`src/rtl/scan_fetch_pkg.sv`:
```
// Shared constants for the scan fetch engine: FSM state codes, the test-bar
// colour table and the frame-size helper.
package scan_fetch_pkg;

    localparam logic [1:0] ST_IDLE = 2'd0;
    localparam logic [1:0] ST_FILL = 2'd1;
    localparam logic [1:0] ST_RUN  = 2'd2;

    localparam int BAR_COUNT = 8;

    // Must divide evenly and fit in ADDR_W; the instantiating design owns that choice.
    function automatic int words_per_frame(input int h_active, input int v_active,
                                           input int pix_w, input int word_w);
        return (h_active * v_active * pix_w) / word_w;
    endfunction

    function automatic logic [11:0] bar_colour(input logic [2:0] idx);
        logic [11:0] c;
        c = 12'h000;
        case (idx)
            3'd0:    c = 12'hF00;
            3'd1:    c = 12'h0F0;
            3'd2:    c = 12'h00F;
            3'd3:    c = 12'hFFF;
            3'd4:    c = 12'h000;
            3'd5:    c = 12'hFF0;
            3'd6:    c = 12'h0FF;
            3'd7:    c = 12'hF0F;
            default: c = 12'h000;
        endcase
        return c;
    endfunction

endpackage

```
`src/rtl/sync_fifo.sv`:
```
// Single-clock first-word-fall-through FIFO: rdata shows the head entry
// whenever empty is low. flush empties it in one cycle.
module sync_fifo #(
    parameter int WIDTH = 32,
    parameter int DEPTH = 16,
    localparam int AW   = $clog2(DEPTH),
    localparam int CW   = AW + 1
) (
    input  logic             clk,
    input  logic             rst_,
    input  logic             flush,
    input  logic             push,
    input  logic [WIDTH-1:0] wdata,
    input  logic             pop,
    output logic [WIDTH-1:0] rdata,
    output logic             full,
    output logic             empty,
    output logic [CW-1:0]    count
);

    logic [WIDTH-1:0] mem_q [DEPTH];
    logic [AW-1:0]    wr_q, wr_d;
    logic [AW-1:0]    rd_q, rd_d;
    logic [CW-1:0]    count_q, count_d;
    logic             do_push;
    logic             do_pop;

    assign full    = (count_q == CW'(DEPTH));
    assign empty   = (count_q == '0);
    assign count   = count_q;
    assign rdata   = mem_q[rd_q];
    assign do_push = push && !full && !flush;
    assign do_pop  = pop && !empty && !flush;

    always_comb begin
        wr_d    = wr_q;
        rd_d    = rd_q;
        count_d = count_q;
        if (flush) begin
            wr_d    = '0;
            rd_d    = '0;
            count_d = '0;
        end else begin
            if (do_push) wr_d = wr_q + AW'(1);
            if (do_pop)  rd_d = rd_q + AW'(1);
            if (do_push && !do_pop)      count_d = count_q + CW'(1);
            else if (do_pop && !do_push) count_d = count_q - CW'(1);
        end
    end

    always_ff @(posedge clk) begin
        if (!rst_) begin
            wr_q    <= '0;
            rd_q    <= '0;
            count_q <= '0;
        end else begin
            wr_q    <= wr_d;
            rd_q    <= rd_d;
            count_q <= count_d;
        end
    end

    // Storage carries no reset; the pointers alone define what is valid.
    always_ff @(posedge clk) begin
        if (do_push && rst_) mem_q[wr_q] <= wdata;
    end

endmodule

```
`src/rtl/scan_fetch_engine.sv`:
```
// Frame-buffer scan-out: fetches packed words from memory into a FIFO, unpacks
// them LSB-first into pixels, or substitutes an internal colour-bar pattern.
module scan_fetch_engine
    import scan_fetch_pkg::*;
#(
    parameter int WORD_W     = 32,
    parameter int PIX_W      = 12,
    parameter int ADDR_W     = 17,
    parameter int FIFO_DEPTH = 16,
    parameter int H_ACTIVE   = 640,
    parameter int V_ACTIVE   = 480,
    parameter int BASE_ADDR  = 0
) (
    input  logic                        clk,
    input  logic                        rst_,
    input  logic                        enable,
    input  logic                        test_mode,
    input  logic                        frame_start,
    output logic [ADDR_W-1:0]           df_mem_ptr,
    output logic                        df_rtr_mem,
    input  logic                        mem_rts_df,
    input  logic [WORD_W-1:0]           mem_in_data,
    input  logic                        cb_rtr_df,
    output logic                        df_rts_cb,
    output logic [PIX_W-1:0]            pix_data,
    output logic                        underflow,
    output logic [1:0]                  dbg_state,
    output logic [$clog2(FIFO_DEPTH):0] dbg_fifo_count
);

    localparam int WPF   = words_per_frame(H_ACTIVE, V_ACTIVE, PIX_W, WORD_W);
    localparam int BUF_W = WORD_W + PIX_W - 1;
    localparam int BC_W  = $clog2(BUF_W + 1);
    localparam int H_W   = $clog2(H_ACTIVE);
    localparam int FC_W  = $clog2(FIFO_DEPTH) + 1;

    localparam logic [ADDR_W-1:0] FIRST_ADDR = ADDR_W'(BASE_ADDR);
    localparam logic [ADDR_W-1:0] LAST_ADDR  = ADDR_W'(BASE_ADDR + WPF - 1);

    logic [1:0]        state_q, state_d;
    logic [ADDR_W-1:0] ptr_q, ptr_d;
    logic              tm_q, tm_d;
    logic [BUF_W-1:0]  buf_q, buf_d;
    logic [BC_W-1:0]   bcnt_q, bcnt_d;
    logic [H_W-1:0]    h_q, h_d;
    logic              underflow_q, underflow_d;

    logic              flush;
    logic              fetching;
    logic              fifo_push;
    logic              fifo_pop;
    logic              fifo_full;
    logic              fifo_empty;
    logic [FC_W-1:0]   fifo_count;
    logic [WORD_W-1:0] fifo_rdata;
    logic              take;
    logic              take_mem;
    logic              take_bar;
    logic [BC_W-1:0]   bcnt_left;
    logic [BUF_W-1:0]  buf_left;
    logic [2:0]        bar_idx;
    logic [PIX_W-1:0]  bar_pix;

    // Both interfaces are valid/ready pairs: a word moves when df_rtr_mem and
    // mem_rts_df are high in the same cycle, a pixel when df_rts_cb and
    // cb_rtr_df are; neither side may make its flag depend on the other's.
    assign flush      = frame_start || !enable;
    assign fetching   = ((state_q == ST_FILL) || (state_q == ST_RUN)) && !tm_q;
    assign df_rtr_mem = fetching && !fifo_full;
    assign fifo_push  = df_rtr_mem && mem_rts_df && !flush;
    assign df_rts_cb  = (state_q == ST_RUN) && (tm_q || (bcnt_q >= BC_W'(PIX_W)));
    assign take       = df_rts_cb && cb_rtr_df;
    assign take_mem   = take && !tm_q;
    assign take_bar   = take && tm_q;

    // The refill decision looks at the bit count left after this cycle's pixel,
    // so a word can be appended while a pixel leaves and output never bubbles.
    assign bcnt_left = take_mem ? (bcnt_q - BC_W'(PIX_W)) : bcnt_q;
    assign buf_left  = take_mem ? (buf_q >> PIX_W) : buf_q;
    assign fifo_pop  = fetching && !fifo_empty && (bcnt_left < BC_W'(PIX_W)) && !flush;

    assign bar_idx  = 3'((int'(h_q) * BAR_COUNT) / H_ACTIVE);
    assign bar_pix  = PIX_W'(bar_colour(bar_idx));
    assign pix_data = tm_q ? bar_pix : buf_q[PIX_W-1:0];

    assign df_mem_ptr     = ptr_q;
    assign underflow      = underflow_q;
    assign dbg_state      = state_q;
    assign dbg_fifo_count = fifo_count;

    sync_fifo #(
        .WIDTH (WORD_W),
        .DEPTH (FIFO_DEPTH)
    ) u_fifo (
        .clk   (clk),
        .rst_  (rst_),
        .flush (flush),
        .push  (fifo_push),
        .wdata (mem_in_data),
        .pop   (fifo_pop),
        .rdata (fifo_rdata),
        .full  (fifo_full),
        .empty (fifo_empty),
        .count (fifo_count)
    );

    // test_mode is only latched at frame boundaries so a frame never mixes sources.
    always_comb begin
        state_d = state_q;
        tm_d    = tm_q;
        if (!enable) begin
            state_d = ST_IDLE;
        end else if (frame_start) begin
            state_d = ST_FILL;
            tm_d    = test_mode;
        end else begin
            case (state_q)
                ST_IDLE: begin
                    state_d = ST_FILL;
                    tm_d    = test_mode;
                end
                ST_FILL: begin
                    if (tm_q || (fifo_count >= FC_W'(FIFO_DEPTH / 2))) state_d = ST_RUN;
                end
                ST_RUN:  state_d = ST_RUN;
                default: state_d = ST_IDLE;
            endcase
        end
    end

    always_comb begin
        ptr_d = ptr_q;
        if (flush) begin
            ptr_d = FIRST_ADDR;
        end else if (fifo_push) begin
            ptr_d = (ptr_q == LAST_ADDR) ? FIRST_ADDR : (ptr_q + ADDR_W'(1));
        end
    end

    always_comb begin
        buf_d  = buf_left;
        bcnt_d = bcnt_left;
        if (flush) begin
            buf_d  = '0;
            bcnt_d = '0;
        end else if (fifo_pop) begin
            buf_d  = buf_left | (BUF_W'(fifo_rdata) << bcnt_left);
            bcnt_d = bcnt_left + BC_W'(WORD_W);
        end
    end

    always_comb begin
        h_d         = h_q;
        underflow_d = underflow_q;
        if (flush) begin
            h_d = '0;
        end else if (take_bar) begin
            h_d = (h_q == H_W'(H_ACTIVE - 1)) ? '0 : (h_q + H_W'(1));
        end
        if (frame_start) begin
            underflow_d = 1'b0;
        end else if ((state_q == ST_RUN) && cb_rtr_df && !df_rts_cb) begin
            underflow_d = 1'b1;
        end
    end

    always_ff @(posedge clk) begin
        if (!rst_) begin
            state_q     <= ST_IDLE;
            ptr_q       <= FIRST_ADDR;
            tm_q        <= 1'b0;
            buf_q       <= '0;
            bcnt_q      <= '0;
            h_q         <= '0;
            underflow_q <= 1'b0;
        end else begin
            state_q     <= state_d;
            ptr_q       <= ptr_d;
            tm_q        <= tm_d;
            buf_q       <= buf_d;
            bcnt_q      <= bcnt_d;
            h_q         <= h_d;
            underflow_q <= underflow_d;
        end
    end

endmodule

```
`config.mk`:
```
export PLATFORM = ihp-sg13g2
export DESIGN_NAME = scan_fetch_engine
export DESIGN_NICKNAME = d
export VERILOG_FILES = /design/src/rtl/scan_fetch_pkg.sv /design/src/rtl/sync_fifo.sv /design/src/rtl/scan_fetch_engine.sv
export SDC_FILE = /design/constraint.sdc
export NUM_CORES = 1
export LEC_CHECK = 0
export BUFFER_PORTS_ARGS = -buffer_cell sg13g2_buf_1
export CAP_MARGIN = 20
export CELL_PAD_IN_SITES_DETAIL_PLACEMENT = 1
export CELL_PAD_IN_SITES_GLOBAL_PLACEMENT = 1
export CORE_UTILIZATION = 53
export CTS_CLUSTER_SIZE = 6
export DETAILED_ROUTE_END_ITERATION = 16
export PLACE_DENSITY_LB_ADDON = 0.12
export SYNTH_ARGS = -nofsm -noshare
export SYNTH_HDL_FRONTEND = slang
export SYNTH_SLANG_ARGS = --single-unit
export TNS_END_PERCENT = 50
```
`constraint.sdc`:
```
create_clock -name clk -period 2.1 [get_ports clk]
set_input_delay 0.525 -clock clk [delete_from_list [all_inputs] [get_ports clk]]
set_output_delay 0.525 -clock clk [all_outputs]
set_load 0.01 [all_outputs]
```
# Yosys cells after proc, flatten, opt, wreduce, memory -nomap -nowiden
# Memory sizes are Yosys's and may differ from the RTL's. A register that Yosys moved wholly into a read port is not among the register bits.
# Cells that the tools add are included.
# word_totals
reg_bits,93
ramBits,512
romBits,96
input_bits,39
output_inout_bits,39
wordCells,95
memories,2
# op_classes
add_sub_neg,8
n_div,1
order_cmp,3
n_eq_ne,7
n_shift,1
mux,18
bitwise,3
reduce_logical,41
# memory_table
name,depth,width,read_ports,rd_ports_with_merged_regs,wr,line_no,text
u_fifo.mem_q,16,32,1,1,1,sync_fifo.sv:21,logic [WIDTH-1:0] mem_q [DEPTH];
(no name shown),8,12,1,0,0,scan_fetch_pkg.sv:20,case (idx)
# ops
operator,n
$mux W43,2
$or A43 B43 Y43,1
$shl A32 B6 Y43,1
$div A14 B11 Y32 const B,1
$logic_and A1 B1 Y1,20
$add A17 B1 Y17 const B,1
$eq A17 B17 Y1 const B,1
$mux W17,1
$mux W12,1
$mux W6,2
$add A10 B1 Y10 const B,1
$eq A10 B10 Y1 const B,1
$mux W10,1
$mux W5,2
$add A4 B1 Y4 const B,2
$logic_not A1 Y1,8
$mux W4,2
$add A6 B6 Y6 const B,1
$ge A6 B4 Y1 const B,1
$lt A6 B4 Y1 const B,1
$pmux W2 S3,1
$sub A6 B4 Y6 const B,1
$add A5 B1 Y5 const B,1
$eq A5 B5 Y1 const B,1
16 further kinds,27

# Longest topological paths before layout
# Gate-level depths: netlist (run 1).
# logic_depth
ltp_word,14
depth_mapped,13
ltp_nobuf,7

# By module
# Synthesis (run 1) repeated with hierarchy kept, for this count alone.
# hier_totals
hier_cells,2159
area_unflattened_um2,54678.0
# by_module_without_submodules
module,instances,cells_per_inst,area_per_inst_um2,seq_area_each_um2
sync_fifo,1,1500,44873.7,25915.1
scan_fetch_engine,1,659,9804.4,3821.1

# Least setup slack after synthesis (run 1)
# OpenSTA, ideal clock, no wires.
# synth_timing
path_type,input port to flip-flop
start,input port frame_start
end,memory u_fifo.mem_q[7][10]
setup_time_ns,0.118
t_arrival_ns,1.696
required_time_ns,1.982
setup_slack_ns,0.286
cell_stages,13
path_buffers,6
cell_sequence,buf_2 nor2b_2 and2_1 buf_1 and2_1 buf_8 nand2_2 buf_8 nor2_2 nand4_1 buf_8 buf_16 mux2_1
# synth_via
elab_chain_cells,8
# synth_lines
element,line_no,text
start: declaration,scan_fetch_engine.sv:18,"input logic frame_start,"
$logic_or A1 B1 Y1 *,scan_fetch_engine.sv:67,assign flush = frame_start || !enable;
$logic_not A1 Y1 *,"sync_fifo.sv:32, scan_fetch_engine.sv:70",
$logic_and A1 B1 Y1,scan_fetch_engine.sv:70,assign fifo_push = df_rtr_mem && mem_rts_df && !flush;
$logic_and A1 B1 Y1,sync_fifo.sv:32,assign do_push = push && !full && !flush;
$logic_and A1 B1 Y1 *,sync_fifo.sv:32,
$logic_and A1 B1 Y1 *,sync_fifo.sv:65,if (do_push && rst_) mem_q[wr_q] <= wdata;
$mux W1 *,sync_fifo.sv:65,
$mux W1 (not written as such) *,sync_fifo.sv:65,
end: declaration,sync_fifo.sv:21,
# Every way passes the cells marked *; elsewhere a longest branch is shown, timed or not.

# Final worst setup path (run 1)
# layout_timing
start,register h_q[8]
end,output port pix_data[5]
# layout_via
elab_chain_cells,3
# layout_lines
element,line_no,text
start: declaration,scan_fetch_engine.sv:45,"logic [H_W-1:0] h_q, h_d;"
start signal: assignment,scan_fetch_engine.sv:174,h_q <= '0;
start signal: assignment,scan_fetch_engine.sv:182,h_q <= h_d;
$div A14 B11 Y32,scan_fetch_engine.sv:82,assign bar_idx = 3'((int'(h_q) * BAR_COUNT) / H_ACTIVE);
$mem_v2 Z8 W12,n/a,
$mux W12,scan_fetch_engine.sv:84,assign pix_data = tm_q ? bar_pix : buf_q[PIX_W-1:0];
end: declaration,scan_fetch_engine.sv:25,"output logic [PIX_W-1:0] pix_data,"
# No other way between the ends.

==> impl_metrics.json, run 1 <==
{
  "ys_seq_area_share_pct": 54.8,
  "drc_errors": 0,
  "setup_violations": 0,
  "p_leak_nw": 2460,
  "insertion_delay_ps": 350,
  "io_pins": 78,
  "setup_ws_ps": 139,
  "cts_max_level": 4,
  "syn_area_um2": 54300,
  "multi_input_area_um2": 21200,
  "synth.area.mux_share_pct": 29.3,
  "cp-start-kind": "register",
  "yosysWarningCount": 1,
  "dpl_cell_area_um2": 59400,
  "cts_tree": "built",
  "drive_above_1_share_pct": 9.78,
  "power_density_nw_per_um2": 453,
  "tightestPinTransition_ps": 406,
  "synth_area_per_cell_um2": 25.1,
  "cts.clk_slew.worst_paths_ps": 20,
  "synth_xor_area_share_pct": 1.02,
  "drtIter0Drc": 911,
  "regArea_um2": 29700,
  "slew_violations": 0,
  "grt_max_degree": 17,
  "tns_ps": 0,
  "cts-buffers-inserted": 119,
  "ant_nets": 0,
  "first_global_vias": 20700,
  "area_growth_pct": 20.4,
  "die_y_um": 355,
  "die_area_um2": 126000,
  "synth-seq-cells": 607,
  "via_per_inst": 6.27,
  "skew_ps": 11.0,
  "portBuffers": 77,
  "critical_path_class": "reg2out",
  "root_buffer": "buf_16",
  "grt_util_all_layers_pct": 11.8,
  "design_area_um2": 65300,
  "failed_checks": "fanout limit",
  "fp.coreArea_um2": 101000,
  "gp_congestion": 0.464,
  "status": "complete, but fails checks",
  "cap_violations": 0,
  "period_needed_ps": 1960,
  "cp_data_required_time_ps": 1570,
  "nFillCells": 5458,
  "endpoint_kind": "output pin",
  "cp_max_fo": 5,
  "dp_slack_ps": -59.8,
  "ir_drop_mv": 22.4,
  "initial_core_util_pct": 53.5,
  "synthSimpleGateAreaFrac_pct": 5.42,
  "fmax_mhz": 510,
  "overflow": 0,
  "rows": 84,
  "vias": 19100,
  "min_path_type": "reg2reg",
  "nWellTaps": 0,
  "wl_per_cell_um": 37.5,
  "yosys.cell_types.count": 37,
  "grt_pass1_wl_mm": 169,
  "max_slew_margin_pct": 83.8,
  "timing.final.crit_share_pct": 93.4,
  "wirelength_mm": 114,
  "clock_path_buffers": 3,
  "antenna_found_initial": 1,
  "hpwl_mm": 84.2,
  "synth_comb_area_leader": "multiplexers",
  "cts_sinks": 607,
  "synth_compound_area_share_pct": 3.27,
  "hold_viol": 0,
  "first_pass_iters": 5,
  "final_nets": 3075,
  "die_x_um": 355,
  "syn_inst": 2163,
  "diodes": 0,
  "drv_fanout": 1,
  "cp.arrival_ps": 1440
}
## what timing repair did
action | 4_1_cts | 5_1_grt
setup endpoints to repair | 12 | 18
pin swaps | 1 | 2
hold endpoints to repair | 0 | 0
setup buffers | 2 | 1
gates resized for setup | 9 | 13
hold buffers | 0 | 0
## worst max-delay path, cell delays in order (launching register included)
cell and delay, ps:
dfrbpq_2 210, nor2b_2 150, nand2_1 80, o21ai_1 50
a22oi_1 90, mux4_1 210, and2_2 120, a21oi_1 80
buf_1 110
## metrics by stage
stage                     cells  total power, mW  hold WS (ps)  utilization [%]
after floorplan            2769             16.6           254                -
final                      3046             29.6           282             64.4
after global placement     2912             16.8           265             58.6
after CTS                  3045             29.6           290             64.4
after detailed placement   2912             16.8           280             58.6
after global routing       3046             30.2           304             64.4
## cell usage in the layout, fill, tap and decap left out, types with 23 or more instances in the layout
| cell type | Yosys | routed |
|---|---|---|
| dfrbpq_1 | 607 | 602 |
| nand2_1 | 65 | 65 |
| nor3_1 | 23 | 23 |
| mux2_1 | 581 | 581 |
| a21oi_1 | 44 | 43 |
| a221oi_1 | 32 | 32 |
| tiehi | 1 | 607 |
| a22oi_1 | 36 | 36 |
| buf_8 | 49 | 36 |
| and2_1 | 36 | 35 |
| buf_4 | 40 | 41 |
| buf_2 | 50 | 65 |
| o21ai_1 | 49 | 49 |
| mux4_1 | 140 | 140 |
| nand3_1 | 26 | 26 |
| inv_1 | 31 | 30 |
| nor2_1 | 100 | 98 |
| buf_1 | 113 | 259 |
| buf_16 | 4 | 130 |
## registers in the layout (all words and copies together) (netlist names), named ones only
name / count
df_mem_ptr: 17
underflow: 1
u_fifo.mem_q: 512
tm_q: 1
dbg_state: 2
buf_q: 43
u_fifo.rd_q: 4
bcnt_q: 4
u_fifo.wr_q: 4
h_q: 10
u_fifo.count: 5
## layer usage
layer,wire (um),global-route usage [%]
Metal3,49800,18.6
Metal2,62200,29.4
Metal5,48,0
Metal4,2150,0.151
## path summary, 6_finish.rpt
| check | startpoint | end | slack [ps] | cells after the start |
|---|---|---|---|---|
| max reg2reg | register | buf_q[34] | 150 | 8 |
| min | buf_q[40] | buf_q[40] | 280 | 1 |
| max | h_q[8] | pix_data[5] | 140 | 8 |
| min reg2reg | buf_q[40] | buf_q[40] | 280 | 1 |
## report_power, final
| part | switching [mW] | total, mW | internal, mW |
|---|---|---|---|
| registers | 0.0437 | 15.9 | 15.8 |
| clock network | 3.93 | 12.8 | 8.89 |
| logic | 0.550 | 0.885 | 0.334 |
## logic make-up (layout without fill, tap and decap cells)
logic type	count (synthesis)	after routing
buffers and inverters	287	564
xor gates and xnor gates	38	38
and+or+nand+nor	342	342
muxes	721	721
other	1	607
DFF	607	607
AOI/OAI and AO/OA	167	167
## cell usage after synthesis (all sizes together)
cell,number,area [um2]
dfrbpq,607,29700
mux2,581,10500
buf,256,3190
mux4,140,5330
nor2,106,791
nand2,68,504
o21ai,49,445
a21oi,44,399
a22oi,36,391
and2,36,327
a221oi,32,464
inv,31,169
nand3,26,236
nor3,23,209
nand2b,22,205
xor2,20,290
nor2b,18,167
xnor2,18,261
nor4,10,120
nand4,9,98.0
a21o,6,76.2
and3,6,76.2
or2,6,54.4
nand3b,5,63.5
or3,5,63.5
and4,2,29.0
tiehi,1,7.26
## final cells by class
type | instances | share of cell area (%)
clock buffer | 129 | 8.96
clock inverter | 2 | 0.0250
timing repair buffer | 402 | 6.06
sequential | 607 | 45.5
tie | 607 | 6.74
multi-input combinational | 1268 | 32.4
inverter | 31 | 0.264
Note: power is estimated with default switching activity, not from simulation.
==> run 2: changes to the inputs <==
==> constraint.sdc (replaced) <==
create_clock -name clk -period 2.1 [get_ports clk]
set_input_delay 0 -clock clk [delete_from_list [all_inputs] [get_ports clk]]
set_output_delay 0 -clock clk [all_outputs]
set_load 0.01 [all_outputs]
==> impl_metrics.json, run 2 (synthesized netlist as in run 1, its figures left out) <==
{
  "status": "complete, but fails checks",
  "failed_checks": "fanout limit",
  "design_area_um2": 65300,
  "cts-buffers-inserted": 119,
  "vias": 19100,
  "drv_fanout": 1,
  "die_area_um2": 126000,
  "wl_metal2_mm": 63.0,
  "wirelength_mm": 115,
  "antenna_found_initial": 0,
  "max_slew_margin_pct": 84.0,
  "p_switching_mw": 4.55,
  "critical_path_class": "reg2reg",
  "layout_common_cells": "dfrbpq_1, tiehi, mux2_1, buf_1, mux4_1",
  "area_growth_pct": 20.4,
  "fmax_mhz": 508,
  "dr_wl_metal4_mm": 2.22,
  "reg2reg_depth": 10,
  "ff2ff_setup_slack_ps": 130,
  "first_pass_iters": 4,
  "power_density_nw_per_um2": 454,
  "setup_violations": 0,
  "die_y_um": 355,
  "root_buffer": "buf_16",
  "p_sw_share_pct": 15.4,
  "cts_max_level": 4,
  "grt_max_degree": 17,
  "hold_slack_ps": 83.5,
  "grt_pass1_wl_mm": 171,
  "ir_drop_mv": 20.6,
  "cts_sinks": 607,
  "cap_violations": 0,
  "endpoint_kind": "register",
  "gp_congestion": 0.475,
  "p_int_mw": 25.1,
  "drc_errors": 0,
  "cts_tree": "built",
  "overflow": 0,
  "worstReg2RegEnd": "buf_q[27]",
  "cp.arrival_ps": 2170,
  "dp_slack_ps": 19.0,
  "cp_max_fo": 8,
  "period_needed_ps": 1970,
  "fp.coreArea_um2": 101000,
  "first_global_vias": 21000,
  "sequentialPowerShare_pct": 53.5,
  "hold_viol": 0,
  "nFillCells": 5489,
  "rows": 84,
  "p_comb_share_pct": 3.1,
  "dpl_cell_area_um2": 58800,
  "wl_metal3_mm": 50.1,
  "grt-busiest-layer": "Metal2",
  "cp-start-kind": "register",
  "skew_ps": 15.5,
  "p_total_mw": 29.7,
  "die_x_um": 355,
  "p_leak_nw": 2440,
  "slew_violations": 0,
  "tightestPinTransition_ps": 402,
  "grt_use_metal3_pct": 18.9,
  "min_path_type": "in2reg",
  "largest_register_ff_count": 512,
  "crit_end": "buf_q[27]",
  "clock_path_buffers": 3,
  "drtIter0Drc": 976,
  "drive_above_1_share_pct": 8.77,
  "tns_ps": 0,
  "rsz0062_at_grt": "no",
  "wl_per_cell_um": 37.6,
  "diodes": 0,
  "final_nets": 3098,
  "cts.clk_slew.worst_paths_ps": 20,
  "clockPowerShare_pct": 43.3,
  "timing.final.crit_share_pct": 93.7,
  "initial_core_util_pct": 53.5,
  "grt_util_metal2_pct": 29.7,
  "nWellTaps": 0,
  "via_per_inst": 6.22,
  "hpwl_mm": 84.5,
  "ant_nets": 0,
  "io_pins": 78,
  "setup_ws_ps": 131,
  "cp_data_required_time_ps": 2300,
  "portBuffers": 77,
  "largest_register": "u_fifo.mem_q",
  "use_metal4_pct": 0.198,
  "insertion_delay_ps": 360,
  "grt_util_all_layers_pct": 11.9
}
-- run 2: cell count changes in the layout (fill, tap and decap cells not counted), moves of 20 or more --
| cell | before | now |
|---|---|---|
| buf_2 | 65 | 91 |
| buf_4 | 41 | 17 |
| buf_8 | 36 | 16 |
| dlygate4sd3_1 | 0 | 37 |
-- run 2: per-layer routing --
metal	share of wire (%)	up-vias
Metal1	-	9656
Metal2	55	9150
Metal3	43	276
Metal4	1.9	4
Metal5	0.036	-
-- run 2: through the flow --
step	instances	utilization (%)
floorplan	2769	-
global placement	2899	58.0
detailed placement	2899	58.0
CTS	3069	64.4
global route	3069	64.4
finish	3069	64.4
-- run 2: how the worst min path moves through the flow --
stage            from            to  slack (ps)  cells past startpoint
5_1_grt          rst_     underflow          70                      3
6_report         rst_     underflow          80                      3
4_1_cts          rst_     underflow          60                      3
3_5_place_dp   enable  dbg_state[0]         190                      3
3_3_place_gp   enable  dbg_state[0]         190                      3
2_1_floorplan  enable  dbg_state[0]          90                      2
-- run 2: critical path, cell delays in order (launching register included) --
cell and delay, ps:
dfrbpq_1 230, buf_8 130, buf_8 100, buf_1 200, mux4_1 270, nor3_1 60, nor4_1 330, buf_1 170
nand2b_1 80, nand3_1 110, a221oi_1 150
-- run 2: what timing repair did --
action	4_1_cts	5_1_grt
hold endpoints to repair	149	0
setup buffers	2	0
setup endpoints to repair	17	24
pin swaps	1	0
gates resized for setup	0	2
hold buffers	37	0
-- run 2: power groups by stage --
stage | Combinational, mW | Clock, mW | Sequential [mW]
finish | 0.925 | 12.8 | 15.9
global route | 1.01 | 13.3 | 15.9
detailed placement | 0.843 | 0 | 16.0
floorplan | 0.591 | 0 | 16.0
CTS | 0.897 | 12.9 | 15.9
global placement | 0.829 | 0 | 16.0
-- run 2: layout make-up --
type	instances	area (um2)	share of cell area, %
multi-input cells	1268	21200	32.4
clock buffers	129	5850	8.96
repair buffers	425	3970	6.08
tie cells	607	4410	6.75
clock inverters	2	16.3	0.0250
inverters	31	169	0.258
flip-flops and latches	607	29700	45.5
==> run 3: changes to the inputs <==
Settings changed: BUFFER_PORTS_ARGS -buffer_cell sg13g2_buf_1 to unset, CORE_UTILIZATION 53 to 54, DONT_BUFFER_PORTS set to 1, GPL_ROUTABILITY_DRIVEN set to 0.
==> impl_metrics.json, run 3 (synthesized netlist as in run 1, its figures left out) <==
{
  "status": "complete, but fails checks",
  "failed_checks": "fanout limit",
  "cp.arrival_ps": 2160,
  "slowest_delay_ps": 270,
  "grt_pass1_wl_mm": 166,
  "clock_path_buffers": 3,
  "vias": 18800,
  "overflow": 0,
  "via_per_inst": 6.25,
  "antenna_found_initial": 0,
  "drc_errors": 0,
  "area_growth_pct": 19.8,
  "hpwl_mm": 80.7,
  "crit_end": "buf_q[31]",
  "fp.coreArea_um2": 99200,
  "diodes": 0,
  "p_leak_nw": 2340,
  "initial_core_util_pct": 54.7,
  "cap_violations": 0,
  "power_density_nw_per_um2": 457,
  "portBuffers": 0,
  "cts_max_level": 4,
  "cts.clk_slew.worst_paths_ps": 20,
  "crit_buf_inv": 4,
  "cp_max_fo": 8,
  "grt_util_all_layers_pct": 11.7,
  "drive_above_1_share_pct": 8.73,
  "ff2ff_setup_slack_ps": 170,
  "rsz0062_at_grt": "yes",
  "cp-start-kind": "register",
  "die_area_um2": 124000,
  "ir_drop_mv": 12.0,
  "tightestPinTransition_ps": 522,
  "cp_data_required_time_ps": 2330,
  "nWellTaps": 0,
  "drv_fanout": 1,
  "critical_path_class": "reg2reg",
  "period_needed_ps": 1930,
  "cts_tree": "built",
  "final_nets": 3041,
  "setup_violations": 0,
  "timing.final.crit_share_pct": 91.8,
  "wl_per_cell_um": 37.9,
  "largest_register_ff_count": 512,
  "crit_slowest_cell": "mux4_1",
  "reg2reg_depth": 11,
  "first_global_vias": 20400,
  "critical_path.cell_chain": "buf_8 -> buf_2 -> buf_1 -> mux4_1 -> nor3_1 -> nor4_1 -> buf_1 -> nand2_1 -> o21ai_1 -> a22oi_1 -> nand2_1",
  "wirelength_mm": 114,
  "skew_ps": 32.0,
  "largest_register": "u_fifo.mem_q",
  "layout_common_cells": "dfrbpq_1, tiehi, mux2_1, buf_1, mux4_1",
  "root_buffer": "buf_16",
  "max_slew_margin_pct": 79.2,
  "min_path_type": "in2reg",
  "crit_family": "buffers and inverters",
  "cts_sinks": 607,
  "rows": 83,
  "grt_max_degree": 17,
  "design_area_um2": 65000,
  "hold_slack_ps": 141,
  "drtIter0Drc": 859,
  "die_x_um": 352,
  "slew_violations": 0,
  "ant_nets": 0,
  "die_y_um": 352,
  "endpoint_kind": "register",
  "nFillCells": 5299,
  "worst-path-stages": 11,
  "insertion_delay_ps": 360,
  "multi_input_area_um2": 21200,
  "hold_viol": 0,
  "dpl_cell_area_um2": 57900,
  "cts-buffers-inserted": 119,
  "worstReg2RegEnd": "buf_q[31]",
  "first_pass_iters": 4,
  "regArea_um2": 29700,
  "fmax_mhz": 519,
  "io_pins": 78
}
==> run 3: cell count changes in the layout (fill, tap and decap cells not counted), sizes merged <==
cell,delta
buf,-60
dlygate4sd3,+3
==> run 3: report_power, final <==
part | internal, mW | switching (mW)
clock | 8.89 | 3.98
sequential | 15.8 | 0.0455
combinational | 0.360 | 0.565
==> run 3: cell type report <==
class	count	share of cell area (%)
Clock buffer	129	9.01
Clock inverter	2	0.0251
Inverter	31	0.260
Multi-Input combinational cell	1268	32.6
Sequential cell	607	45.8
Tie cell	607	6.78
Timing Repair Buffer	368	5.55
==> run 3: worst register-to-register path: cells and delay by family (launching register included) <==
kind / cells / stage delay [ps]
muxes: 1 / 270
buffers and inverters: 4 / 680
DFF: 1 / 210
AOI/OAI and AO/OA: 2 / 210
and+or+nand+nor: 4 / 440
==> run 3: how the worst min path moves through the flow <==
stage | cells after the start | to | slack [ps] | start
2_1_floorplan | 2 | dbg_state[0] | 90 | enable
3_3_place_gp | 1 | underflow | 60 | frame_start
3_5_place_dp | 1 | underflow | 70 | frame_start
4_1_cts | 4 | u_fifo.mem_q[12][6] | 30 | rst_
5_1_grt | 2 | u_fifo.mem_q[1][21] | 60 | mem_in_data[21]
6_report | 3 | dbg_state[0] | 140 | enable
==> run 3: per-layer routing <==
| metal | wire length (um) | vias up | share of wire, % | track usage, % |
|---|---|---|---|---|
| Metal5 | 27 | - | 0.024 | 0 |
| Metal4 | 2230 | 2 | 1.9 | 0.320 |
| Metal3 | 51000 | 262 | 45 | 19.1 |
| Metal2 | 60900 | 9035 | 53 | 28.4 |
| Metal1 | - | 9519 | - | - |
==> run 3: what timing repair did <==
| action | in CTS | in global routing |
|---|---|---|
| gates resized for setup | 1 | 6 |
| hold buffers | 39 | 1 |
| cloned | 0 | 0 |
| pin swaps | 0 | 1 |
| endpoints found under the setup margin | 24 | 298 |
| setup buffers | 0 | 3 |
| endpoints found under the hold margin | 524 | 6 |
==> run 3: through the flow <==
stage / util, % / instances / setup TNS [ps] / setup WS, ps / total power, mW
finish: 65.5 / 3012 / 0 / 172 / 29.7
global route: 65.5 / 3012 / -55.3 / -12.8 / 30.3
CTS: 64.9 / 2939 / 0 / 22.5 / 29.6
detailed placement: 58.3 / 2769 / -87.0 / -22.9 / 16.7
global placement: 58.3 / 2769 / 0 / 57.8 / 16.7
floorplan: - / 2769 / 0 / 459 / 16.6
